<file path="src/rtl/hazard_pkg.sv">
// Shared types and defaults for the pipeline hazard controller.
//   hz_state_e  : controller FSM states (RUN, LOAD_BUB, MEM_WAIT, ABORT)
//   pipe_ctrl_t : the seven stall/flush enables driven to the pipeline registers
//   CTRL_*      : canned stall/flush patterns used by the FSM
package hazard_pkg;

  localparam int unsigned REG_W_DEF  = 4;
  localparam int unsigned PC_REG_DEF = 15;

  typedef enum logic [1:0] {
    RUN      = 2'd0,
    LOAD_BUB = 2'd1,
    MEM_WAIT = 2'd2,
    ABORT    = 2'd3
  } hz_state_e;

  typedef struct packed {
    logic pc_stall;
    logic ifid_stall;
    logic idex_stall;
    logic exmem_stall;
    logic ifid_flush;
    logic idex_flush;
    logic memwb_flush;
  } pipe_ctrl_t;

  localparam pipe_ctrl_t CTRL_NONE = '0;

  // Whole front of the pipe frozen, bubble pushed into WB while MEM waits.
  localparam pipe_ctrl_t CTRL_MEM_STALL = '{
    pc_stall: 1'b1, ifid_stall: 1'b1, idex_stall: 1'b1, exmem_stall: 1'b1,
    ifid_flush: 1'b0, idex_flush: 1'b0, memwb_flush: 1'b1};

  localparam pipe_ctrl_t CTRL_BRANCH = '{
    pc_stall: 1'b0, ifid_stall: 1'b0, idex_stall: 1'b0, exmem_stall: 1'b0,
    ifid_flush: 1'b1, idex_flush: 1'b1, memwb_flush: 1'b0};

  localparam pipe_ctrl_t CTRL_LOAD_USE = '{
    pc_stall: 1'b1, ifid_stall: 1'b1, idex_stall: 1'b0, exmem_stall: 1'b0,
    ifid_flush: 1'b0, idex_flush: 1'b1, memwb_flush: 1'b0};

  localparam pipe_ctrl_t CTRL_ABORT = '{
    pc_stall: 1'b0, ifid_stall: 1'b0, idex_stall: 1'b0, exmem_stall: 1'b0,
    ifid_flush: 1'b1, idex_flush: 1'b1, memwb_flush: 1'b1};

endpackage

</file>
<file path="src/rtl/hazard_detect.sv">
// Combinational load-use hazard compare between the ID-stage sources and a
// load sitting in EX. Writes to the PC register are never a data hazard.
//   id_valid_i, id_rs1_i/id_rs2_i, id_use1_i/id_use2_i : ID instruction sources
//   ex_valid_i, ex_rd_i, ex_regw_i, ex_memread_i       : EX instruction status
//   load_use_o                                         : hazard detected
module hazard_detect
  import hazard_pkg::*;
#(
  parameter int unsigned REG_W  = REG_W_DEF,
  parameter int unsigned PC_REG = PC_REG_DEF
) (
  input  logic             id_valid_i,
  input  logic [REG_W-1:0] id_rs1_i,
  input  logic [REG_W-1:0] id_rs2_i,
  input  logic             id_use1_i,
  input  logic             id_use2_i,
  input  logic             ex_valid_i,
  input  logic [REG_W-1:0] ex_rd_i,
  input  logic             ex_regw_i,
  input  logic             ex_memread_i,
  output logic             load_use_o
);

  localparam logic [REG_W-1:0] PC_ID = REG_W'(PC_REG);

  logic src_match;

  assign src_match  = (id_use1_i & (id_rs1_i == ex_rd_i)) |
                      (id_use2_i & (id_rs2_i == ex_rd_i));

  assign load_use_o = id_valid_i & ex_valid_i & ex_memread_i & ex_regw_i &
                      (ex_rd_i != PC_ID) & src_match;

endmodule

</file>
<file path="src/rtl/hazard_controller.sv">
// Pipeline sequencing controller: generates every stall/flush enable for the
// IF/ID/EX/MEM/WB registers to cover load-use, taken-branch and multi-cycle
// data-memory hazards. Outputs are combinational from state and inputs.
//   clk, rst_n                         : clock, async active-low reset
//   id_*, ex_*                         : decode / execute stage status
//   br_taken                           : branch in EX resolved taken
//   mem_req, mem_ready                 : MEM-stage access handshake
//   pc/ifid/idex/exmem_stall           : hold pipeline registers
//   ifid/idex/memwb_flush              : insert bubbles
//   mem_timeout_err                    : sticky memory-timeout abort flag
//   state_o                            : FSM state for debug
// Optional: define HAZARD_PERF_EN to add stall_cycles, flush_events and
// load_use_events saturating performance counters (CNT_W bits each).
module hazard_controller
  import hazard_pkg::*;
#(
  parameter int unsigned REG_W       = REG_W_DEF,
  parameter int unsigned PC_REG      = PC_REG_DEF,
  parameter int unsigned MEM_TIMEOUT = 16,
  parameter int unsigned CNT_W       = 16
) (
  input  logic             clk,
  input  logic             rst_n,
  input  logic             id_valid,
  input  logic [REG_W-1:0] id_rs1,
  input  logic [REG_W-1:0] id_rs2,
  input  logic             id_use1,
  input  logic             id_use2,
  input  logic             ex_valid,
  input  logic [REG_W-1:0] ex_rd,
  input  logic             ex_regw,
  input  logic             ex_memread,
  input  logic             br_taken,
  input  logic             mem_req,
  input  logic             mem_ready,
  output logic             pc_stall,
  output logic             ifid_stall,
  output logic             idex_stall,
  output logic             exmem_stall,
  output logic             ifid_flush,
  output logic             idex_flush,
  output logic             memwb_flush,
  output logic             mem_timeout_err,
  output logic [1:0]       state_o
`ifdef HAZARD_PERF_EN
  ,
  output logic [CNT_W-1:0] stall_cycles,
  output logic [CNT_W-1:0] flush_events,
  output logic [CNT_W-1:0] load_use_events
`endif
);

  localparam int unsigned      TO_W     = $clog2(MEM_TIMEOUT + 1);
  localparam logic [TO_W-1:0]  TO_LIMIT = TO_W'(MEM_TIMEOUT);
  localparam logic [TO_W-1:0]  CNT_ONE  = TO_W'(1);

  hz_state_e       state_q, state_d;
  logic [TO_W-1:0] cnt_q, cnt_d, cnt_inc;
  logic            err_q, err_d;
  pipe_ctrl_t      ctrl, ctrl_out;
  logic            load_use;

  hazard_detect #(
    .REG_W  (REG_W),
    .PC_REG (PC_REG)
  ) u_detect (
    .id_valid_i   (id_valid),
    .id_rs1_i     (id_rs1),
    .id_rs2_i     (id_rs2),
    .id_use1_i    (id_use1),
    .id_use2_i    (id_use2),
    .ex_valid_i   (ex_valid),
    .ex_rd_i      (ex_rd),
    .ex_regw_i    (ex_regw),
    .ex_memread_i (ex_memread),
    .load_use_o   (load_use)
  );

  assign cnt_inc = (cnt_q == TO_LIMIT) ? cnt_q : cnt_q + 1'b1;

  always_comb begin
    state_d = state_q;
    cnt_d   = cnt_q;
    err_d   = err_q;
    ctrl    = CTRL_NONE;
    unique case (state_q)
      RUN, LOAD_BUB: begin
        if (mem_req & ~mem_ready) begin
          ctrl    = CTRL_MEM_STALL;
          state_d = MEM_WAIT;
          cnt_d   = CNT_ONE;
        end else if (state_q == LOAD_BUB) begin
          state_d = RUN;
        end else if (br_taken) begin
          ctrl = CTRL_BRANCH;
        end else if (load_use) begin
          ctrl    = CTRL_LOAD_USE;
          state_d = LOAD_BUB;
        end
      end
      MEM_WAIT: begin
        if (mem_req & mem_ready) begin
          // The completing cycle is the first one where the pipe advances, so
          // the frozen EX/ID contents are resolved here exactly as in RUN;
          // a branch held across the wait is flushed now rather than lost.
          state_d = RUN;
          cnt_d   = '0;
          if (br_taken) begin
            ctrl = CTRL_BRANCH;
          end else if (load_use) begin
            ctrl    = CTRL_LOAD_USE;
            state_d = LOAD_BUB;
          end
        end else begin
          // cnt_inc counts this cycle too, so the limit equals stalled cycles.
          ctrl = CTRL_MEM_STALL;
          if (cnt_inc == TO_LIMIT) begin
            err_d   = 1'b1;
            state_d = ABORT;
            cnt_d   = '0;
          end else begin
            cnt_d = cnt_inc;
          end
        end
      end
      ABORT: begin
        ctrl    = CTRL_ABORT;
        state_d = RUN;
      end
      default: state_d = RUN;
    endcase
  end

  always_ff @(posedge clk or negedge rst_n) begin
    if (!rst_n) begin
      state_q <= RUN;
      cnt_q   <= '0;
      err_q   <= 1'b0;
    end else begin
      state_q <= state_d;
      cnt_q   <= cnt_d;
      err_q   <= err_d;
    end
  end

  // Held inputs must not leak through the combinational path during reset.
  assign ctrl_out = rst_n ? ctrl : CTRL_NONE;

  assign pc_stall        = ctrl_out.pc_stall;
  assign ifid_stall      = ctrl_out.ifid_stall;
  assign idex_stall      = ctrl_out.idex_stall;
  assign exmem_stall     = ctrl_out.exmem_stall;
  assign ifid_flush      = ctrl_out.ifid_flush;
  assign idex_flush      = ctrl_out.idex_flush;
  assign memwb_flush     = ctrl_out.memwb_flush;
  assign mem_timeout_err = err_q;
  assign state_o         = state_q;

`ifdef HAZARD_PERF_EN
  logic [CNT_W-1:0] stall_q, flush_q, lu_q;
  logic             flush_evt, lu_evt;

  // A load-use idex_flush always enters LOAD_BUB; every other one is a
  // branch or abort flush.
  assign flush_evt = ctrl_out.idex_flush & (state_d != LOAD_BUB);
  assign lu_evt    = rst_n & (state_d == LOAD_BUB);

  always_ff @(posedge clk or negedge rst_n) begin
    if (!rst_n) begin
      stall_q <= '0;
      flush_q <= '0;
      lu_q    <= '0;
    end else begin
      if (ctrl_out.pc_stall && (stall_q != '1)) stall_q <= stall_q + 1'b1;
      if (flush_evt && (flush_q != '1))         flush_q <= flush_q + 1'b1;
      if (lu_evt && (lu_q != '1))               lu_q    <= lu_q + 1'b1;
    end
  end

  assign stall_cycles    = stall_q;
  assign flush_events    = flush_q;
  assign load_use_events = lu_q;
`endif

endmodule

</file>
<file path="config.mk">
export PLATFORM = ihp-sg13g2
export DESIGN_NAME = hazard_controller
export DESIGN_NICKNAME = d
export VERILOG_FILES = /design/src/rtl/hazard_pkg.sv /design/src/rtl/hazard_detect.sv /design/src/rtl/hazard_controller.sv
export SDC_FILE = /design/constraint.sdc
export NUM_CORES = 1
export LEC_CHECK = 0
export ABC_CLOCK_PERIOD_IN_PS = 1550
export BUFFER_PORTS_ARGS = -buffer_cell sg13g2_buf_1
export CAP_MARGIN = 15
export CELL_PAD_IN_SITES_DETAIL_PLACEMENT = 0
export CELL_PAD_IN_SITES_GLOBAL_PLACEMENT = 1
export CORE_AREA = 17 17 80 83
export CTS_CLUSTER_SIZE = 4
export DETAILED_ROUTE_END_ITERATION = 10
export DIE_AREA = 0 0 97 100
export PLACE_DENSITY_LB_ADDON = 0.08
export SLEW_MARGIN = 15
export SYNTH_ARGS = -nofsm -noshare
export SYNTH_HDL_FRONTEND = slang
export SYNTH_SLANG_ARGS = --single-unit
</file>
<file path="constraint.sdc">
create_clock -name clk -period 1.55 [get_ports clk]
set_clock_uncertainty 0.05 [all_clocks]
set_input_delay 0.2325 -clock clk [delete_from_list [all_inputs] [get_ports clk]]
set_output_delay 0.2325 -clock clk [all_outputs]
set_load 0.03 [all_outputs]
</file>
# ---- Word-level counts from Yosys, hierarchy flattened
# Cells that the tools add are included.
# W data, S select, Z words.
dict set report classes {
  n_addsub 1
  n_reduce_logical 6
  n_bitwise 12
  eq_ne 12
  n_mux 21
}
# op count
set ops {}
lappend ops {{$mux W7} 6}
lappend ops {{$pmux W7 S3} 1}
lappend ops {{$mux W5} 4}
lappend ops {{$mux W2} 6}
lappend ops {{$ne A4 B4 Y1 const B} 3}
lappend ops {{$eq A5 B5 Y1 const B} 2}
lappend ops {{$pmux W5 S2} 1}
lappend ops {{$and A1 B1 Y1} 9}
lappend ops {{$eq A4 B4 Y1} 2}
lappend ops {{$pmux W2 S3} 1}
lappend ops {{$reduce_and A3 Y1} 2}
lappend ops {{$add A5 B1 Y5 const B} 1}
lappend ops {{$eq A2 B2 Y1 const B} 2}
lappend ops {{$ne A3 B3 Y1 const B} 1}
lappend ops {{$eq A2 B1 Y1 const B} 1}
lappend ops {{$logic_not A2 Y1} 1}
lappend ops {{$mux W1} 2}
lappend ops {{$ne A2 B2 Y1 const B} 1}
lappend ops {{$not A1 Y1} 2}
lappend ops {{$reduce_and A2 Y1} 1}
lappend ops {{$reduce_bool A2 Y1} 1}
lappend ops {{$reduce_or A2 Y1} 1}
lappend ops {{$or A1 B1 Y1} 1}
dict set report totals {
  in_bits 23
  out_inout_bits 10
  register_bits 8
  elab_cells 55
}

# ---- Logic depth before layout (Yosys ltp)
# Gate-level depths: netlist (run 1).
dict set report depth {
  depth_word 11
  mapped_depth 6
  depth_no_buf 5
}

# ---- Hierarchy
# From an unflattened synthesis (run 1), not the netlist that was laid out.
dict set report hier_totals {
  hier_cells 86
  hier_area_um2 1195.7
}
# module cells_each area_each_um2 instances seq_area_each_um2
set by_module_without_submodules {}
lappend by_module_without_submodules {hazard_controller 70 1003.3 1 391.9}
lappend by_module_without_submodules {hazard_detect 16 192.3 1 0.0}

# ---- Worst setup path before layout (run 1)
# No wires, ideal clock.
dict set report synth_path {
  path_kind {reg2out}
  start {register state_q[1] (netlist: state_o[1])}
  end {output port pc_stall}
  arrival_ns 1.147
  slack_ns 0.120
  t_required_ns 1.267
  stages_incl_launch_ff 7
  path_buffers 1
  cell_sequence {dfrbpq_1 > or2_1 > nand2_1 > a21oi_1 > and2_1 > or2_1 > buf_1}
}
dict set report synth_via {
  elab_chain_cells 5
  elab_cells_between_ends 9
  cone_classes {eq/ne: 3; mux: 4; reduce/logical: 2}
}
# element line_no
set synth_rtl {}
lappend synth_rtl {{start, declared} hazard_controller.sv:57} ;# hz_state_e state_q, state_d;
lappend synth_rtl {{start signal, assigned} hazard_controller.sv:140} ;# state_q <= state_d;
lappend synth_rtl {{$eq A2 B1 Y1} {hazard_controller.sv:86, hazard_controller.sv:92}}
lappend synth_rtl {{$mux W7} hazard_controller.sv:92} ;# end else if (state_q == LOAD_BUB) begin
lappend synth_rtl {{$mux W7} hazard_controller.sv:88} ;# if (mem_req & ~mem_ready) begin
lappend synth_rtl {{$pmux W7 S3 *} hazard_controller.sv:86} ;# unique case (state_q)
lappend synth_rtl {{$mux W7 *} hazard_controller.sv:147} ;# assign ctrl_out = rst_n ? ctrl : CTRL_NONE;
lappend synth_rtl {{end, declared} hazard_controller.sv:36} ;# output logic pc_stall,
# Mark *: on every way between the ends. The rest lies on a longest branch, timed or not.

# ---- Final worst setup path (run 1)
# Same ends and word-level chain as after synthesis.

==> flow_metrics.py, run 1 <==
metrics = {
    "synth": {
        "synth_common_cells": "dfrbpq_1, nand2_1, a21oi_1, inv_1, xor2_1",
        "yosys_warnings": 1,
        "synthCells": 78,
        "syn_area_um2": 1100,
        "synth_cell_types": 25,
        "synth.most_common_cell": "dfrbpq_1",
        "synth_top_area_frac": 0.358,
        "syn_nets": 101,
        "syn_area_per_cell_um2": 14.0,
        "ys_top_cells_by_area": "dfrbpq_1, xor2_1, a21oi_1, nand2_1, nor3_2",
        "yosys.area.top_type": "dfrbpq_1",
        "ys_seq_elements": 8,
        "ys_seq_area_frac": 0.358,
        "synth_flop_cell": "dfrbpq_1",
    },
    "clocking": {
        "postCtsSetupBuffers": 0,
        "clock-root-buffer": "buf_2",
        "clock_latency_ns": 0.15,
        "clkSinkCount": 8,
        "holdBufCountCts": 0,
        "clock_tree.buffer_depth": 2,
        "htreeDepth": 1,
        "cts_resized": 0,
        "cts_made_buffers": 3,
        "path_clk_slew_ns": 0.05,
        "cts_tree": "done",
    },
    "worst_setup_path": {
        "r2r_slack_ns": 0.59,
        "crit_path_end_kind": "primary output",
        "arrival_ns": 1.07,
        "crit_type": "reg -> out",
        "cp_num_buf_inv": 1,
        "cp-start-kind": "register",
        "critical-path-top-delay-family": "simple AND/OR/NAND/NOR gates",
        "slowest_delay_ns": 0.26,
        "crit_required_ns": 1.27,
        "critPathSlowestCell": "dfrbpq_1",
        "cp_cell_sequence": "or2_1 -> nand2_1 -> a21oi_1 -> and2_1 -> or2_1 -> buf_1",
        "crit_top_cell": "or2_1",
        "critical_path_peak_fanout": 8,
    },
    "cells_and_area": {
        "fillers": 270,
        "drive_gt1_frac": 0.0714,
        "fin_nets": 137,
        "area_growth_pct": 22.8,
        "fin_area_um2": 1350,
        "antenna_cells": 0,
    },
    "pwr": {
        "p_switching_w": 0.000134,
        "power.leakage_nw": 152,
        "cellInternalPower_w": 0.000396,
        "switching_share": 0.252,
        "peakVddDrop_mv": 3.21,
        "seqPwrFrac": 0.630,
        "powerDensity_nw_per_um2": 394,
        "p_clk_frac": 0.154,
        "pwr-share-comb": 0.215,
        "power.total_w": 0.000530,
    },
    "job": {
        "drv_cap": 0,
    },
    "grt": {
        "grt_max_degree": 9,
        "antenna_found_initial": 0,
        "grt_overflow_total": 0,
        "grt_first_pass_wirelength_um": 4160,
        "first_global_vias": 686,
        "grt_use_total": 0.0407,
    },
    "floorplan": {
        "row_count": 16,
        "nWellTaps": 0,
        "core_area_um2": 3770,
        "fp.dieW_um": 97,
        "ioPinCount": 33,
        "die_h_um": 100,
        "start_util": 0.290,
        "die_area_um2": 9700,
    },
    "routing": {
        "drtIter0Drc": 35,
        "first_pass_iters": 2,
        "wirelength_um": 2490,
        "post_drt_wl_per_cell_um": 22.2,
        "vias": 614,
        "ant_nets": 0,
        "via_per_inst": 5.48,
        "route.detailed.drc": 0,
    },
    "placement": {
        "io_buffers": 32,
        "placed_cell_area_um2": 1320,
        "hpwl_um": 2140,
        "routabilityCongestion": 0.531,
    },
    "sta": {
        "tns_ns": 0,
        "max_freq_ghz": 0.740,
        "setup_viol": 0,
        "rsz0062_at_grt": "no",
        "slew_headroom": 0.925,
        "finalHoldViolCount": 0,
        "maxSlewViolCount": 0,
        "drv_fanout": 0,
        "worstMarginPinSlew_ns": 0.187,
        "min_period_ns": 1.35,
        "period_share": 0.872,
    },
    "min_path": {
        "min_path_type": "reg -> reg",
    },
    "outcome": {
        "outcome": "finished, final reports clean",
    },
}
## sequential cells by signal, summed over array words and instances, names as in the netlist
name / cells
mem_timeout_err: 1
state_o: 2
cnt_q: 5
## cell families (layout without fill, tap and decap cells)
logic type	after synthesis	count (layout)	share of synthesized area
buf+inv	9	43	0.0513
flops	8	8	0.358
compound gates	16	16	0.146
xor+xnor	9	9	0.119
mux	1	1	0.0166
simple gates	35	35	0.310
## worst paths after layout
check | start | cells after the start | endpoint
hold / removal | mem_timeout_err$_DFFE_PN0P_ | 1 | mem_timeout_err$_DFFE_PN0P_
min in group asynchronous | rst_n | 1 | state_o[0]$_DFFE_PN0P_
max in group asynchronous | rst_n | 2 | cnt_q[2]$_DFFE_PN0P_
setup / recovery | state_o[1]$_DFFE_PN0P_ | 6 | pc_stall
hold reg to reg | mem_timeout_err$_DFFE_PN0P_ | 1 | mem_timeout_err$_DFFE_PN0P_
setup reg to reg | state_o[0]$_DFFE_PN0P_ | 5 | cnt_q[0]$_DFFE_PN0P_
## cell type report
type                            instances  area (um^2)  area share
Multi-Input combinational cell         61          648       0.481
Timing Repair Buffer                   34          247       0.183
Clock buffer                            3         27.2      0.0202
Inverter                                6         32.7      0.0243
Sequential cell                         8          392       0.291
## per-stage QoR
step / std cells / setup WS [ns] / utilization / hold slack (ns)
floorplan: 78 / 0.120 / - / 0.229
global placement: 109 / 0.202 / 0.350 / 0.221
detailed placement: 109 / 0.196 / 0.350 / 0.228
CTS: 112 / 0.185 / 0.357 / 0.238
global route: 112 / 0.0926 / 0.357 / 0.255
finish: 112 / 0.199 / 0.357 / 0.232
## worst register-to-register path, stage by stage, from the launching register on
cell,delay (ns)
dfrbpq_1,0.26
inv_1,0.07
and3_1,0.16
and2_1,0.13
a221oi_1,0.14
inv_1,0.05
## layer usage
| layer | GRT usage | vias up | wire length, um |
|---|---|---|---|
| Metal5 | 0 | - | 0 |
| Metal4 | 0 | 0 | 15 |
| Metal3 | 0.0649 | 4 | 1150 |
| Metal2 | 0.103 | 269 | 1320 |
| Metal1 | - | 341 | - |
## cell usage in the layout, fill, tap and decap left out
master    count
buf_1        34
dfrbpq_1      8
nand2_1       7
a21oi_1       6
inv_1         6
xor2_1        6
o21ai_1       5
and2_1        4
nand2b_1      4
a22oi_1       3
nor3_2        3
xnor2_1       3
nand4_1       3
buf_2         3
nand2_2       2
or2_1         2
nor2_1        2
nor4_1        2
nor2b_1       2
nand3_1       2
a21o_1        1
and3_1        1
mux2_1        1
nor3_1        1
a221oi_1      1
## power groups by stage
stage               combinational (W)  sequential [W]  clock [W]
finish                       0.000114        0.000334  0.0000818
global placement             0.000115        0.000338          0
detailed placement           0.000114        0.000338          0
CTS                          0.000115        0.000334  0.0000856
global route                 0.000129        0.000337  0.0000966
floorplan                   0.0000775        0.000334          0
No activity file was read; power rests on OpenSTA's default activity.
==> run 2, diff against run 1 <==
--- a/config.mk
+++ b/config.mk
@@ -6,7 +6,6 @@
 export NUM_CORES = 1
 export LEC_CHECK = 0
 export ABC_CLOCK_PERIOD_IN_PS = 1550
-export BUFFER_PORTS_ARGS = -buffer_cell sg13g2_buf_1
 export CAP_MARGIN = 15
 export CELL_PAD_IN_SITES_DETAIL_PLACEMENT = 0
 export CELL_PAD_IN_SITES_GLOBAL_PLACEMENT = 1
@@ -14,6 +13,7 @@
 export CTS_CLUSTER_SIZE = 4
 export DETAILED_ROUTE_END_ITERATION = 10
 export DIE_AREA = 0 0 97 100
+export DONT_BUFFER_PORTS = 1
 export PLACE_DENSITY_LB_ADDON = 0.08
 export SLEW_MARGIN = 15
 export SYNTH_ARGS = -nofsm -noshare
==> flow_metrics.py, run 2 (synthesis gave the netlist of run 1 again) <==
metrics = {
    "sta": {
        "tns_ns": 0,
        "rsz0062_at_grt": "no",
        "drv_fanout": 0,
        "finalHoldViolCount": 0,
        "period_share": 0.826,
        "hold_slack_ns": 0.121,
        "min_period_ns": 1.28,
        "slew_headroom": 0.885,
        "worstMarginPinSlew_ns": 0.288,
        "maxSlewViolCount": 0,
        "max_freq_ghz": 0.781,
        "setup_viol": 0,
    },
    "floorplan": {
        "die_area_um2": 9700,
        "fp.dieW_um": 97,
        "nWellTaps": 0,
        "die_h_um": 100,
        "row_count": 16,
        "ioPinCount": 33,
        "core_area_um2": 3770,
        "start_util": 0.290,
    },
    "placement": {
        "hpwl_um": 1870,
        "routabilityCongestion": 0.520,
        "io_buffers": 0,
    },
    "clocking": {
        "holdBufCountCts": 0,
        "clkSinkCount": 8,
        "path_clk_slew_ns": 0.05,
        "clock_tree.buffer_depth": 2,
        "postCtsSetupBuffers": 0,
        "cts_resized": 0,
        "cts_tree": "done",
        "clock-root-buffer": "buf_2",
        "htreeDepth": 1,
        "cts_made_buffers": 3,
        "clock_latency_ns": 0.15,
    },
    "worst_setup_path": {
        "crit_path_end_kind": "primary output",
        "arrival_ns": 1.00,
        "cp-start-kind": "register",
        "crit_type": "reg -> out",
        "critical_path_peak_fanout": 5,
        "crit_required_ns": 1.27,
    },
    "grt": {
        "grt_first_pass_wirelength_um": 3690,
        "grt_use_total": 0.0363,
        "first_global_vias": 585,
        "grt_max_degree": 12,
        "antenna_found_initial": 0,
        "grt_overflow_total": 0,
    },
    "cells_and_area": {
        "mostFrequentLayoutCells": "dfrbpq_1, nand2_1, a21oi_1, inv_1, xor2_1",
        "area_growth_pct": 5.13,
        "regMostFlops": "cnt_q",
        "drive_gt1_frac": 0.108,
        "antenna_cells": 0,
        "fin_nets": 108,
        "largest_register_ffs": 5,
        "final_common_cell": "dfrbpq_1",
    },
    "routing": {
        "first_pass_iters": 2,
        "drtIter0Drc": 29,
        "route.detailed.drc": 0,
        "ant_nets": 0,
        "wirelength_um": 2290,
        "post_drt_wl_per_cell_um": 27.5,
        "via_per_inst": 6.10,
        "vias": 506,
    },
    "pwr": {
        "powerDensity_nw_per_um2": 445,
        "peakVddDrop_mv": 4.76,
        "power.total_w": 0.000513,
        "power.leakage_nw": 166,
    },
    "min_path": {
        "min_path_type": "in -> async",
    },
    "job": {
        "drv_cap": 0,
    },
    "outcome": {
        "outcome": "finished, final reports clean",
    },
}
run 2: changes by cell type in the layout (fill, tap and decap cells not counted), sizes merged:
cell / before / now
buf: 37 / 8
run 2: power by group:
group / total [W] / switching (W) / internal [W]
clock network: 0.0000846 / 0.0000461 / 0.0000383
logic: 0.0000934 / 0.0000513 / 0.0000421
registers: 0.000335 / 0.0000266 / 0.000308
total: 0.000513 / 0.000124 / 0.000389
run 2: cell type report:
cell class / instances / area (um^2)
sequential: 8 / 392
multi-input combinational: 61 / 648
clock buffer: 3 / 27.2
fill: 269 / 2620
inverter: 6 / 32.7
timing repair buffer: 5 / 52.6
run 2: path summary, 6_finish.rpt:
kind | startpoint | end | slack [ns] | cells after the start
worst max-delay path | state_o[1]$_DFFE_PN0P_ | exmem_stall | 0.27 | 5
worst min-delay path | rst_n | cnt_q[3]$_DFFE_PN0P_ | 0.12 | 0
worst max register to register | state_o[0]$_DFFE_PN0P_ | cnt_q[0]$_DFFE_PN0P_ | 0.48 | 5
worst min register to register | cnt_q[4]$_DFFE_PN0P_ | cnt_q[4]$_DFFE_PN0P_ | 0.26 | 1
max in group asynchronous | rst_n | state_o[1]$_DFFE_PN0P_ | 1.31 | 0
min in group clk | mem_req | state_o[1]$_DFFE_PN0P_ | 0.19 | 3
run 2: worst max-delay path: stages (launching register included):
cell	delay, ns
dfrbpq_1	0.23
or2_1	0.11
nand2_1	0.07
a21oi_1	0.09
and2_1	0.12
buf_1	0.23
run 2: metal layers:
| layer | track usage | wire, um | vias up |
|---|---|---|---|
| Metal3 | 0.0589 | 1040 | 4 |
| Metal2 | 0.0911 | 1240 | 219 |
| Metal5 | 0 | 0 | - |
| Metal4 | 0 | 12 | 0 |
| Metal1 | - | - | 283 |
run 2: stage by stage:
step	worst slack (ns)	std cells	instance area, um^2	utilization
floorplan	0.120	78	1100	-
global placement	0.362	80	1120	0.298
detailed placement	0.362	80	1120	0.298
CTS	0.259	83	1150	0.305
global route	0.176	83	1150	0.305
finish	0.270	83	1150	0.305
==> run 3, diff against run 2 <==
--- a/config.mk
+++ b/config.mk
@@ -5,7 +5,8 @@
 export SDC_FILE = /design/constraint.sdc
 export NUM_CORES = 1
 export LEC_CHECK = 0
-export ABC_CLOCK_PERIOD_IN_PS = 1550
+export ABC_AREA = 1
+export ABC_CLOCK_PERIOD_IN_PS = 1100
 export CAP_MARGIN = 15
 export CELL_PAD_IN_SITES_DETAIL_PLACEMENT = 0
 export CELL_PAD_IN_SITES_GLOBAL_PLACEMENT = 1
==> constraint.sdc (replaced) <==
create_clock -name clk -period 1.1 [get_ports clk]
set_clock_uncertainty 0.05 [all_clocks]
set_input_delay 0.165 -clock clk [delete_from_list [all_inputs] [get_ports clk]]
set_output_delay 0.165 -clock clk [all_outputs]
set_load 0.03 [all_outputs]
==> flow_metrics.py, run 3 <==
metrics = {
    "cells_and_area": {
        "fin_nets": 174,
        "area_growth_pct": 38.1,
        "drive_gt1_frac": 0.260,
        "multi_input_area_um2": 731,
        "mostFrequentLayoutCells": "buf_1, nand2_1, inv_1",
        "final_cells": 150,
        "regMostFlops": "cnt_q",
        "final_common_cell": "buf_1",
        "antenna_cells": 0,
        "largest_register_ffs": 5,
        "layout.area.seq_um2": 396,
        "fillers": 249,
    },
    "worst_setup_path": {
        "arrival_ns": 0.98,
        "crit_type": "reg -> out",
        "critical_path_peak_fanout": 4,
        "reg2reg_to": "cnt_q[2]$_DFFE_PN0P_",
        "crit_required_ns": 0.88,
        "critPathSlowestCell": "dfrbpq_2",
        "critical-path-top-delay-family": "compound AO/OA/AOI/OAI gates",
        "cp-start-kind": "register",
        "ff2ff_path_depth": 12,
        "cp_cell_sequence": "inv_2 -> nor2_2 -> nand3_1 -> a21oi_2 -> a22oi_1 -> o21ai_1 -> buf_2",
        "crit_path_end_kind": "primary output",
        "slowest_delay_ns": 0.21,
        "r2r-start": "state_o[1]$_DFFE_PN0P_",
        "r2r_slack_ns": -0.03,
        "cp_num_buf_inv": 2,
    },
    "sta": {
        "worst_slack_ns": -0.0902,
        "worstMarginPinSlew_ns": 0.166,
        "min_period_ns": 1.19,
        "finalHoldViolCount": 0,
        "slew_headroom": 0.934,
        "maxSlewViolCount": 0,
        "rsz0062_at_grt": "yes",
        "drv_fanout": 0,
        "period_share": 1.08,
        "max_freq_ghz": 0.840,
        "setup_viol": 10,
    },
    "synth": {
        "synth_flop_cell": "dfrbpq_1",
        "synth_top_area_frac": 0.319,
        "yosys_warnings": 1,
        "syn_nets": 134,
        "ys_seq_elements": 8,
        "syn_area_um2": 1230,
        "synthCells": 111,
        "ys_top_cells_by_area": "dfrbpq_1, nand2_1, inv_1, nor2_1, o21ai_1",
        "synth_common_cells": "inv_1, nand2_1, nor2_1",
        "synth_cell_types": 19,
        "ys_seq_area_frac": 0.319,
        "synth.most_common_cell": "inv_1",
        "yosys.area.top_type": "dfrbpq_1",
        "syn_area_per_cell_um2": 11.1,
    },
    "floorplan": {
        "fp.dieW_um": 97,
        "nWellTaps": 0,
        "ioPinCount": 33,
        "core_area_um2": 3770,
        "row_count": 16,
        "start_util": 0.325,
        "die_area_um2": 9700,
        "die_h_um": 100,
    },
    "placement": {
        "hpwl_um": 2220,
        "post-place-cells": 123,
        "routabilityCongestion": 0.560,
        "io_buffers": 0,
    },
    "routing": {
        "first_pass_iters": 4,
        "metal2_length_um": 1690,
        "post_drt_wl_per_cell_um": 19.6,
        "wl_metal4_um": 0,
        "drtIter0Drc": 36,
        "wirelength_um": 2940,
        "metal3_length_um": 1250,
        "via_per_inst": 4.96,
        "vias": 744,
        "ant_nets": 0,
        "route.detailed.drc": 0,
    },
    "outcome": {
        "outcome": "finished with violations",
        "violations": "setup timing",
    },
    "pwr": {
        "power.total_w": 0.00139,
        "powerDensity_nw_per_um2": 820,
        "peakVddDrop_mv": 6.81,
        "power.leakage_nw": 136,
    },
    "clocking": {
        "clock_tree.buffer_depth": 2,
        "cts_tree": "done",
        "htreeDepth": 1,
        "clock-root-buffer": "buf_2",
        "path_clk_slew_ns": 0.06,
        "clock_latency_ns": 0.16,
        "holdBufCountCts": 0,
        "cts_made_buffers": 3,
        "clkSinkCount": 8,
    },
    "grt": {
        "grt_overflow_total": 0,
        "grt_max_degree": 13,
        "grt_first_pass_wirelength_um": 5060,
        "antenna_found_initial": 0,
        "first_global_vias": 857,
        "grt_use_total": 0.0480,
    },
    "job": {
        "drv_cap": 0,
    },
    "min_path": {
        "min_path_type": "in -> async",
    },
}
-- run 3: cell count changes after synthesis, sizes merged, moves of 4 or more --
| cell | delta |
|---|---|
| nor2 | +13 |
| and2 | -4 |
| inv | +19 |
| nand2 | +12 |
| nand3 | +4 |
-- run 3: cell type report --
cell class,instances,area share
inverter,25,0.104
timing repair buffer,37,0.212
sequential,8,0.233
clock buffer,4,0.0203
multi-input combinational,76,0.431
-- run 3: kinds of logic after synthesis --
kind of cell | share of synthesized area
DFF | 0.319
buffers and inverters | 0.124
and+or+nand+nor | 0.365
xor gates and xnor gates | 0.0827
AOI/OAI and AO/OA | 0.109
-- run 3: stage by stage --
stage,hold WS [ns],worst slack (ns),TNS (ns),cell area (um^2),util
CTS,0.0437,-0.0883,-0.311,1630,0.432
detailed placement,0.216,0.0302,0,1400,0.371
global route,0.0267,-0.209,-1.53,1700,0.450
global placement,0.217,0.0343,0,1400,0.371
finish,0.0489,-0.0902,-0.544,1700,0.450
floorplan,0.212,-0.120,-0.167,1280,-
-- run 3: how the worst max path moves through the flow --
stage | start | to | cells after the start
2_1_floorplan | ex_rd[1] | pc_stall | 8
3_3_place_gp | ex_rd[1] | ifid_stall | 9
3_5_place_dp | ex_rd[1] | ifid_stall | 9
4_1_cts | state_o[1]$_DFFE_PN0P_ | idex_flush | 7
5_1_grt | state_o[1]$_DFFE_PN0P_ | idex_flush | 7
6_report | state_o[1]$_DFFE_PN0P_ | idex_flush | 7
-- run 3: what timing repair did --
action                                  4_1_cts  5_1_grt
setup buffers                                23       22
pin swaps                                     4        8
endpoints found under the setup margin        7       12
gates resized for setup                       9       12
-- run 3: power by group --
group,internal [W],switching [W],total [W]
registers,0.000500,0.0000341,0.000534
logic,0.000343,0.000380,0.000723
clock network,0.0000643,0.0000693,0.000134
total,0.000908,0.000483,0.00139
-- run 3: per-layer routing --
layer / vias to the layer above / part of all wire / global-route usage
Metal1: 420 / - / -
Metal2: 324 / 0.57 / 0.126
Metal3: 0 / 0.43 / 0.0737
Metal4: 0 / 0 / 0
Metal5: - / 0 / 0
